[src/rtl/ahb_apb_pkg.sv]
// Shared types and constants for the AHB-to-APB bridge (gen2).
//   bridge_state_e : bridge FSM states
//   HTRANS_*       : AHB transfer-type encodings
//   HRESP_*        : AHB response encodings
//   sel_w()        : width of the APB slave-index field for a given slave count
package ahb_apb_pkg;

  typedef enum logic [2:0] {
    IDLE,
    WWAIT,
    SETUP,
    ACCESS,
    RESP,
    ERR1,
    ERR2
  } bridge_state_e;

  localparam logic [1:0] HTRANS_IDLE   = 2'b00;
  localparam logic [1:0] HTRANS_BUSY   = 2'b01;
  localparam logic [1:0] HTRANS_NONSEQ = 2'b10;
  localparam logic [1:0] HTRANS_SEQ    = 2'b11;

  localparam logic [1:0] HRESP_OKAY  = 2'b00;
  localparam logic [1:0] HRESP_ERROR = 2'b01;

  // A single slave still needs a 1-bit index field.
  function automatic int unsigned sel_w(input int unsigned n);
    return (n <= 1) ? 1 : $clog2(n);
  endfunction

endpackage

[src/rtl/apb_slave_decoder.sv]
// Combinational APB slave decoder.
//   idx      : slave-index field taken from the AHB address
//   sel      : one-hot select, all zero when idx is out of range
//   in_range : idx addresses an existing slave
module apb_slave_decoder
  import ahb_apb_pkg::*;
#(
  parameter int unsigned NUM_SLAVES = 4,
  parameter int unsigned SEL_W      = sel_w(NUM_SLAVES)
) (
  input  logic [SEL_W-1:0]      idx,
  output logic [NUM_SLAVES-1:0] sel,
  output logic                  in_range
);

  always_comb begin
    sel = '0;
    for (int unsigned i = 0; i < NUM_SLAVES; i++) begin
      sel[i] = (32'(idx) == i);
    end
    in_range = |sel;
  end

endmodule

[src/rtl/ahb_apb_bridge_gen2.sv]
// AHB-to-APB3 bridge, one AHB slave port fanned out to NUM_SLAVES APB slaves,
// one transfer outstanding at a time.
//   AHB side : Hclk, Hresetn (async, active low), Hwrite, Hreadyin, Htrans,
//              Haddr, Hwdata -> Hrdata (registered), Hreadyout, Hresp
//   APB side : Paddr, Pwdata, Pwrite, Penable, Pselx (one-hot)
//              <- Prdata (slave i at [i*DATA_W +: DATA_W]), Pready, Pslverr
// Slave index = Haddr[SLV_SHIFT +: SEL_W]; higher address bits are ignored.
// Optional feature macro: AHB_APB_PSLVERR_EN maps PSLVERR and out-of-range
// accesses to a two-cycle AHB ERROR response. Without it Hresp is always OKAY.
module ahb_apb_bridge_gen2
  import ahb_apb_pkg::*;
#(
  parameter int unsigned ADDR_W     = 32,
  parameter int unsigned DATA_W     = 32,
  parameter int unsigned NUM_SLAVES = 4,
  parameter int unsigned SLV_SHIFT  = 12
) (
  input  logic                         Hclk,
  input  logic                         Hresetn,
  input  logic                         Hwrite,
  input  logic                         Hreadyin,
  input  logic [1:0]                   Htrans,
  input  logic [ADDR_W-1:0]            Haddr,
  input  logic [DATA_W-1:0]            Hwdata,
  output logic [DATA_W-1:0]            Hrdata,
  output logic                         Hreadyout,
  output logic [1:0]                   Hresp,
  output logic [ADDR_W-1:0]            Paddr,
  output logic [DATA_W-1:0]            Pwdata,
  output logic                         Pwrite,
  output logic                         Penable,
  output logic [NUM_SLAVES-1:0]        Pselx,
  input  logic [NUM_SLAVES*DATA_W-1:0] Prdata,
  input  logic [NUM_SLAVES-1:0]        Pready,
  input  logic [NUM_SLAVES-1:0]        Pslverr
);

  localparam int unsigned SEL_W = sel_w(NUM_SLAVES);

  // Where a transfer that cannot complete normally on APB ends up.
`ifdef AHB_APB_PSLVERR_EN
  localparam bridge_state_e REJECT_ST = ERR1;
`else
  localparam bridge_state_e REJECT_ST = RESP;
`endif

  bridge_state_e           state_q, state_d;
  logic [ADDR_W-1:0]       paddr_q, paddr_d;
  logic [DATA_W-1:0]       pwdata_q, pwdata_d;
  logic                    pwrite_q, pwrite_d;
  logic [DATA_W-1:0]       hrdata_q, hrdata_d;
  logic [NUM_SLAVES-1:0]   sel_q, sel_d;
  logic                    in_range_q, in_range_d;

  logic [NUM_SLAVES-1:0]   dec_sel;
  logic                    dec_in_range;
  logic                    hready_out;
  logic                    valid_req;
  logic                    pready_sel;
  logic [DATA_W-1:0]       prdata_sel;

  apb_slave_decoder #(
    .NUM_SLAVES (NUM_SLAVES),
    .SEL_W      (SEL_W)
  ) u_dec (
    .idx      (Haddr[SLV_SHIFT +: SEL_W]),
    .sel      (dec_sel),
    .in_range (dec_in_range)
  );

  // Only the selected slave's response is looked at; the registered one-hot
  // select doubles as the mux control.
  always_comb begin
    prdata_sel = '0;
    for (int unsigned i = 0; i < NUM_SLAVES; i++) begin
      prdata_sel = prdata_sel | (Prdata[i*DATA_W +: DATA_W] & {DATA_W{sel_q[i]}});
    end
  end

  assign pready_sel = |(Pready & sel_q);

`ifdef AHB_APB_PSLVERR_EN
  logic pslverr_sel;
  assign pslverr_sel = |(Pslverr & sel_q);
`else
  logic unused_pslverr;
  assign unused_pslverr = ^Pslverr;
`endif

  assign hready_out = (state_q == IDLE) || (state_q == RESP) || (state_q == ERR2);
  assign valid_req  = hready_out && Hreadyin &&
                      ((Htrans == HTRANS_NONSEQ) || (Htrans == HTRANS_SEQ));

  always_comb begin
    state_d    = state_q;
    paddr_d    = paddr_q;
    pwdata_d   = pwdata_q;
    pwrite_d   = pwrite_q;
    hrdata_d   = hrdata_q;
    sel_d      = sel_q;
    in_range_d = in_range_q;

    case (state_q)
      IDLE, RESP, ERR2: begin
        if (valid_req) begin
          paddr_d    = Haddr;
          pwrite_d   = Hwrite;
          sel_d      = dec_sel;
          in_range_d = dec_in_range;
          if (Hwrite) begin
            state_d = WWAIT;
          end else if (dec_in_range) begin
            state_d = SETUP;
          end else begin
            // Read of a missing slave: no APB cycle, zero data.
            state_d  = REJECT_ST;
            hrdata_d = '0;
          end
        end else begin
          state_d = IDLE;
        end
      end

      WWAIT: begin
        pwdata_d = Hwdata;
        state_d  = in_range_q ? SETUP : REJECT_ST;
      end

      SETUP: state_d = ACCESS;

      ACCESS: begin
        if (pready_sel) begin
`ifdef AHB_APB_PSLVERR_EN
          if (pslverr_sel) begin
            state_d = ERR1;
            if (!pwrite_q) hrdata_d = '0;
          end else begin
            state_d = RESP;
            if (!pwrite_q) hrdata_d = prdata_sel;
          end
`else
          state_d = RESP;
          if (!pwrite_q) hrdata_d = prdata_sel;
`endif
        end
      end

`ifdef AHB_APB_PSLVERR_EN
      ERR1: state_d = ERR2;
`endif

      default: state_d = IDLE;
    endcase
  end

  always_ff @(posedge Hclk or negedge Hresetn) begin
    if (!Hresetn) begin
      state_q    <= IDLE;
      paddr_q    <= '0;
      pwdata_q   <= '0;
      pwrite_q   <= 1'b0;
      hrdata_q   <= '0;
      sel_q      <= '0;
      in_range_q <= 1'b0;
    end else begin
      state_q    <= state_d;
      paddr_q    <= paddr_d;
      pwdata_q   <= pwdata_d;
      pwrite_q   <= pwrite_d;
      hrdata_q   <= hrdata_d;
      sel_q      <= sel_d;
      in_range_q <= in_range_d;
    end
  end

  assign Hrdata    = hrdata_q;
  assign Hreadyout = hready_out;
  assign Paddr     = paddr_q;
  assign Pwdata    = pwdata_q;
  assign Pwrite    = pwrite_q;
  assign Penable   = (state_q == ACCESS);
  assign Pselx     = ((state_q == SETUP) || (state_q == ACCESS)) ? sel_q : '0;

`ifdef AHB_APB_PSLVERR_EN
  assign Hresp = ((state_q == ERR1) || (state_q == ERR2)) ? HRESP_ERROR : HRESP_OKAY;
`else
  assign Hresp = HRESP_OKAY;
`endif

endmodule

[config.mk]
export PLATFORM = ihp-sg13g2
export DESIGN_NAME = ahb_apb_bridge_gen2
export DESIGN_NICKNAME = d
export VERILOG_FILES = /design/src/rtl/ahb_apb_pkg.sv /design/src/rtl/apb_slave_decoder.sv /design/src/rtl/ahb_apb_bridge_gen2.sv
export SDC_FILE = /design/constraint.sdc
export NUM_CORES = 1
export LEC_CHECK = 0
export BUFFER_PORTS_ARGS = -buffer_cell sg13g2_buf_2
export CAP_MARGIN = 20
export CORE_MARGIN = 20
export CORE_UTILIZATION = 40
export DETAILED_ROUTE_END_ITERATION = 10
export PLACE_DENSITY = 0.76
export SLEW_MARGIN = 15
export SYNTH_ARGS = -nofsm -noshare
export SYNTH_HDL_FRONTEND = slang
export SYNTH_SLANG_ARGS = --single-unit
[constraint.sdc]
create_clock -name Hclk -period 1.1 [get_ports Hclk]
set_clock_uncertainty 0.2 [all_clocks]
set_input_delay 0.11 -clock Hclk [delete_from_list [all_inputs] [get_ports Hclk]]
set_output_delay 0.11 -clock Hclk [all_outputs]
set_load 0.01 [all_outputs]
==> impl_results.md, run 1 <==
* PD cells at 1208 nW/um^2
* CTS Buf Count at 17
* Crit Path Max Fanout at 6
* WP data arrival at 1.30 ns
* Crit-path max cell delay at 0.20 ns
* Initial core utilization at 41.70%
* Synth Area per Inst at 23.36 sq um
* TNS Setup at -7.960 ns
* R2r setup slk at -0.23 ns
* Violated checks: hold timing, fanout limit, setup timing
* Most frequent cells in the layout: buf_2, dlygate4sd3_1, dfrbpq_1, mux2_1, a22oi_1
* Chip width at 185.4 um
* Final setup violation count at 101
* Largest net degree at the start of global routing at 17
* CP endpoint kind: register
* First-pass GRT wire length at 47330 um
* Io pins at 311
* Worst setup margin at -0.2284 ns
* Max layer used: Metal5
* Clock Pin Slew Worst Setup and Hold Paths at 0.03 ns
* GR Util All Layers at 12.82%
* Metal3 Routed Length at 15620 um
* Critical path buffers and inverters at 3
* PortBufs at 303
* Gpl congestion at 0.5769
* Layout cell share with drive strength beyond 1 at 41.56%
* Clock latency on the worst-skew pair at 0.30 ns
* Slew headroom at 91.97%
* Synth Instances at 362
* Layout area overhead at 92.12%
* Seq/Total Area, Yosys at 60.86%
* Iteration-0 DRC Markers at 680
* Critical Path Start Type: register
* Status: finished with violations
* Metal2 Routed Length at 18450 um
* Final WL at 39530 um
* Via/cell ratio at 6.413
* Die ar. at 34370 sq um
* Area of the mapped netlist at 8455 sq um
* CTS tree: built
* Total gr overflow at 0
* Clock root cell: buf_8
* Hold_ws at -0.02516 ns
* Unrepaired setup endpoints after global routing: yes
* Max-Cap Viols at 0
* Placed cell area at 11950 sq um
* Endpoints failing hold at 1
* DRT Pass-1 Iters at 7
* Final Instance Area at 16240 sq um
* Nets at 1137
* CTS sink count at 105
* H-tree levels at 4
* Post-route clock period utilization at 120.8%
* Critical path, cell by cell: buf_8, buf_4, buf_1, a22oi_1, nand2_1, mux2_1
* Fin cells at 936
* Final max-slew violation count at 0
* Critical path type: reg -> reg
* Placed cells at 720
* Req. time, crit path at 1.07 ns
* Most common cell after layout, fill and taps aside: buf_2
* Worst Hold Class: in -> reg
* Number of remaining DRC errors at 0
* Cell row count at 37
* Avg WL per Cell at 42.24 um
* Synth unique cells at 22
* Final ANT Viol Nets at 0
* Initial antenna violation count at 1
* Maximum clock rate at 752.8 MHz
* Slew @ Worst Pin at 0.2015 ns
* HPWL after detailed placement at 21450 um
* Vias in the first global route at 5545
* Synth Register Bits at 105
* Minimum clock period at 1.328 ns
* WL Metal4 at 5221 um
* Clock Tree Buf Depth at 2
* CP max-delay cell: dfrbpq_2
* Ys Warns at 1
* Detailed-route via count at 6003
* Total core area at 20270 sq um
* Leak pwr at 479.7 nW
* Worst path top cell family by delay: buffers and inverters
* Peak VDD IR at 16.73 mV
* TAP cells at 0
* Die Ht at 185.4 um
* Max-fanout violation count at 1
* Diode count at 0
-- layout make-up --
class	count	area, sq um
multi-input cells	225	3023
fillers	602	4030
clock inverters	7	38.10
flip-flops and latches	105	5151
tie cells	2	14.52
repair buffers	578	7258
clock buffers	17	749.3
inverters	2	10.89
-- final timing paths --
| kind | depth (start not counted) | from | endpoint |
|---|---|---|---|
| max reg2reg | 6 | sel_q[3]$_DFFE_PN0P_ | Hrdata[12]$_DFFE_PN0P_ |
| min reg2reg | 1 | Paddr[5]$_DFFE_PN0P_ | Paddr[5]$_DFFE_PN0P_ |
| max | 6 | sel_q[3]$_DFFE_PN0P_ | Hrdata[12]$_DFFE_PN0P_ |
| max in group asynchronous | 4 | Hresetn | Hrdata[7]$_DFFE_PN0P_ |
| min in group asynchronous | 3 | Hresetn | Hrdata[23]$_DFFE_PN0P_ |
| min | 4 | Prdata[7] | Hrdata[7]$_DFFE_PN0P_ |
-- registers in the layout, indices dropped and copies added, names as in the netlist --
signal,cells
Pwdata,32
state_q,3
in_range_q,1
Pwrite,1
Hrdata,32
Paddr,32
sel_q,4
-- timing repair --
action                                 4_1_cts  5_1_grt
pin swaps                                    4        7
hold buffers                               150       37
setup endpoints to repair                  106      107
gates resized for setup                     37       11
endpoints found under the hold margin      115       28
setup buffers                                5        1
-- synth_stat cells --
cell / number / area [sq um]
a21o_1: 1 / 12.70
a21oi_1: 2 / 18.14
a22oi_1: 67 / 726.9
and2_1: 4 / 36.29
buf_1: 19 / 137.9
buf_2: 6 / 54.43
buf_4: 1 / 14.52
buf_8: 3 / 70.76
dfrbpq_1: 105 / 5144
inv_1: 2 / 10.89
mux2_1: 100 / 1814
nand2_1: 34 / 246.8
nand2b_1: 3 / 27.22
nand3_1: 1 / 9.072
nand3b_1: 1 / 12.70
nor2_1: 6 / 43.55
nor2b_1: 2 / 18.14
nor2b_2: 1 / 12.70
nor3_2: 1 / 16.33
o21ai_1: 1 / 9.072
or2_1: 1 / 9.072
tielo: 1 / 7.258
-- report_power, final --
part / switching (mW) / internal (mW) / total, mW
Clock: 1.16 / 2.20 / 3.35
Sequential: 0.758 / 7.73 / 8.49
Combinational: 3.55 / 4.23 / 7.78
Total: 5.47 / 14.2 / 19.6
-- cells by family (layout without fill, tap and decap cells) --
group	after synthesis	count (layout)	synth area share [%]
other	1	2	0.08586
buffers and inverters	31	604	3.413
muxes	100	100	21.47
and+or+nand+nor	54	54	5.109
DFF	105	105	60.86
AOI/OAI and AO/OA	71	71	9.071
-- layer usage --
metal | GRT usage, % | up-vias
Metal3 | 18.29 | 616
Metal5 | 0.1032 | -
Metal1 | - | 2554
Metal2 | 32.50 | 2791
Metal4 | 2.304 | 42
-- tightest hold or removal path, stage by stage --
cell     delay [ns]
buf_2          0.06
a22oi_1        0.08
nand2_1        0.06
mux2_1         0.10
-- per-stage QoR --
| stage | hold slack, ns | utilization [%] | total power [mW] | setup slack [ns] |
|---|---|---|---|---|
| after floorplan | 0.007008 | - | 11.29 | -0.08997 |
| after global placement | 0.09791 | 58.85 | 14.34 | -0.06911 |
| after detailed placement | 0.09925 | 58.96 | 14.54 | -0.3056 |
| after CTS | -0.09882 | 76.74 | 18.64 | -0.1021 |
| after global routing | -0.03731 | 80.12 | 20.25 | -0.2329 |
| final | -0.02516 | 80.12 | 19.62 | -0.2284 |
Note: power is estimated with default switching activity, not from simulation.
==> run 2: changes to the inputs <==
Settings changed: PLACE_DENSITY 0.76 to 0.84.
==> run 2 against run 1 <==
Effect of this change:
- the run ends with fanout limit, setup timing unresolved
- maximum frequency increased by 1.9%
- final cell count increased by 0.96%
- combinational power decreased by 2%
- clock power decreased by 1%
- routed wire length decreased by 6.7%
- sequential power decreased by 0.5%
- non-clock buffer count increased by 9
- register-to-register slack improved by 0.02 ns
- utilization increased by 0.86 points
- first-iteration DRC count decreased by 15%
- sequential cell count unchanged
- largest power group unchanged
==> impl_results.md, run 2 (same netlist as run 1, synthesis figures left out) <==
* Status: finished with violations
* Violated checks: fanout limit, setup timing
* Die ar. at 34370 sq um
* CP endpoint kind: register
* H-tree levels at 4
* Detailed-route via count at 5842
* First-pass GRT wire length at 45320 um
* HPWL after detailed placement at 21520 um
* DRT Pass-1 Iters at 5
* Final Util at 80.98%
* Number of remaining DRC errors at 0
* Clock Tree Buf Depth at 2
* Worst Hold Launch: Pready[3]
* Hold Path Sink: state_q[2]$_DFFE_PN0P_
* Nets at 1146
* PortBufs at 303
* Minimum clock period at 1.303 ns
* R2R depth at 6
* Diode count at 0
* Most frequent cells in the layout: buf_2, dlygate4sd3_1, dfrbpq_1, mux2_1, a22oi_1
* Cell row count at 37
* Avg WL per Cell at 39.02 um
* Reg2reg start: sel_q[1]$_DFFE_PN0P_
* Fin cells at 945
* Final WL at 36880 um
* Crit Path Max Fanout at 8
* Endpoints failing hold at 0
* Layout cell share with drive strength beyond 1 at 40.42%
* Io pins at 311
* Placed cells at 720
* Iteration-0 DRC Markers at 575
* Layout area overhead at 94.18%
* Layout fillers at 599
* CTS Buf Count at 17
* Critical path type: reg -> reg
* Most common cell after layout, fill and taps aside: buf_2
* Total core area at 20270 sq um
* Clock root cell: buf_8
* Overall Power at 19.35 mW
* WP data arrival at 1.27 ns
* Peak VDD IR at 17.82 mV
* R2r setup slk at -0.20 ns
* Gpl congestion at 0.6050
* Via/cell ratio at 6.182
* GR Util All Layers at 12.28%
* Largest net degree at the start of global routing at 17
* TAP cells at 0
* Die Ht at 185.4 um
* Initial antenna violation count at 0
* Leak pwr at 474.0 nW
* Vias in the first global route at 5457
* Chip width at 185.4 um
* Unrepaired setup endpoints after global routing: yes
* CTS sink count at 105
* Final setup violation count at 76
* Total gr overflow at 0
* Post-route clock period utilization at 118.5%
* Clock Pin Slew Worst Setup and Hold Paths at 0.03 ns
* Slew @ Worst Pin at 0.2424 ns
* CTS tree: built
* Slew headroom at 90.33%
* Max-fanout violation count at 1
* Worst hold path depth at 6
* Worst setup margin at -0.2034 ns
* Final max-slew violation count at 0
* Final ANT Viol Nets at 0
* Req. time, crit path at 1.07 ns
* Clock latency on the worst-skew pair at 0.29 ns
* RR Endpoint: Hrdata[12]$_DFFE_PN0P_
* Initial core utilization at 41.70%
* Max-Cap Viols at 0
* PD cells at 1178 nW/um^2
* Worst Hold Class: in -> reg
* Maximum clock rate at 767.2 MHz
* Critical Path Start Type: register
## run 2: power breakdown
group	switching (mW)	total, mW	internal, mW
Sequential	0.718	8.45	7.73
Combinational	3.27	7.60	4.33
Clock	1.10	3.30	2.19
## run 2: cell type report
cell class | count | area, sq um | share of cell area [%]
Clock buffer | 17 | 749.3 | 4.564
Multi-Input combinational cell | 225 | 3026 | 18.43
Timing Repair Buffer | 587 | 7421 | 45.20
Tie cell | 2 | 14.52 | 0.08841
Clock inverter | 7 | 38.10 | 0.2321
Inverter | 2 | 16.33 | 0.09946
Sequential cell | 105 | 5153 | 31.38
## run 2: worst max path at each step
stage                                start                      to  slack [ns]  cells after the start
floorplan           state_q[1]$_DFFE_PN0P_  Hrdata[10]$_DFFE_PN0P_       -0.09                      6
global placement    state_q[1]$_DFFE_PN0P_  Hrdata[21]$_DFFE_PN0P_       -0.11                      6
detailed placement  state_q[1]$_DFFE_PN0P_  Hrdata[14]$_DFFE_PN0P_       -0.14                      6
CTS                 state_q[1]$_DFFE_PN0P_                Pselx[0]       -0.12                      4
global route          sel_q[1]$_DFFE_PN0P_   Hrdata[9]$_DFFE_PN0P_       -0.24                      6
finish                sel_q[1]$_DFFE_PN0P_  Hrdata[12]$_DFFE_PN0P_       -0.20                      6
## run 2: routing by layer
| layer | vias up | wire length [um] | GRT usage [%] | share of wire (%) |
|---|---|---|---|---|
| Metal1 | 2579 | - | - | - |
| Metal2 | 2778 | 18450 | 31.60 | 50 |
| Metal3 | 457 | 14080 | 16.69 | 38 |
| Metal4 | 28 | 4191 | 2.936 | 11 |
| Metal5 | - | 157 | 0 | 0.43 |
## run 2: repair_timing
item	in CTS	in global routing
pin swaps	5	1
cloned	0	0
endpoints found under the setup margin	96	103
resized for setup	49	18
hold buffers	150	44
endpoints found under the hold margin	110	32
setup buffers	0	7
## run 2: critical path, cell delays in order, from the launching register on
cell      delay (ns)
dfrbpq_1        0.18
buf_2           0.10
buf_8           0.10
buf_1           0.17
a22oi_1         0.15
nand2_1         0.12
mux2_1          0.16
## run 2: metrics by stage
step,TNS (ns),hold WS (ns),instance area [sq um],setup slack (ns)
4_1_cts,-4.854,-0.09795,15450,-0.1213
2_1_floorplan,-4.174,0.007008,8477,-0.08997
6_report,-5.815,0.06152,16420,-0.2034
3_5_place_dp,-4.934,0.09969,11800,-0.1350
5_1_grt,-9.817,0.06747,16420,-0.2357
3_3_place_gp,-3.236,0.09910,11800,-0.1085
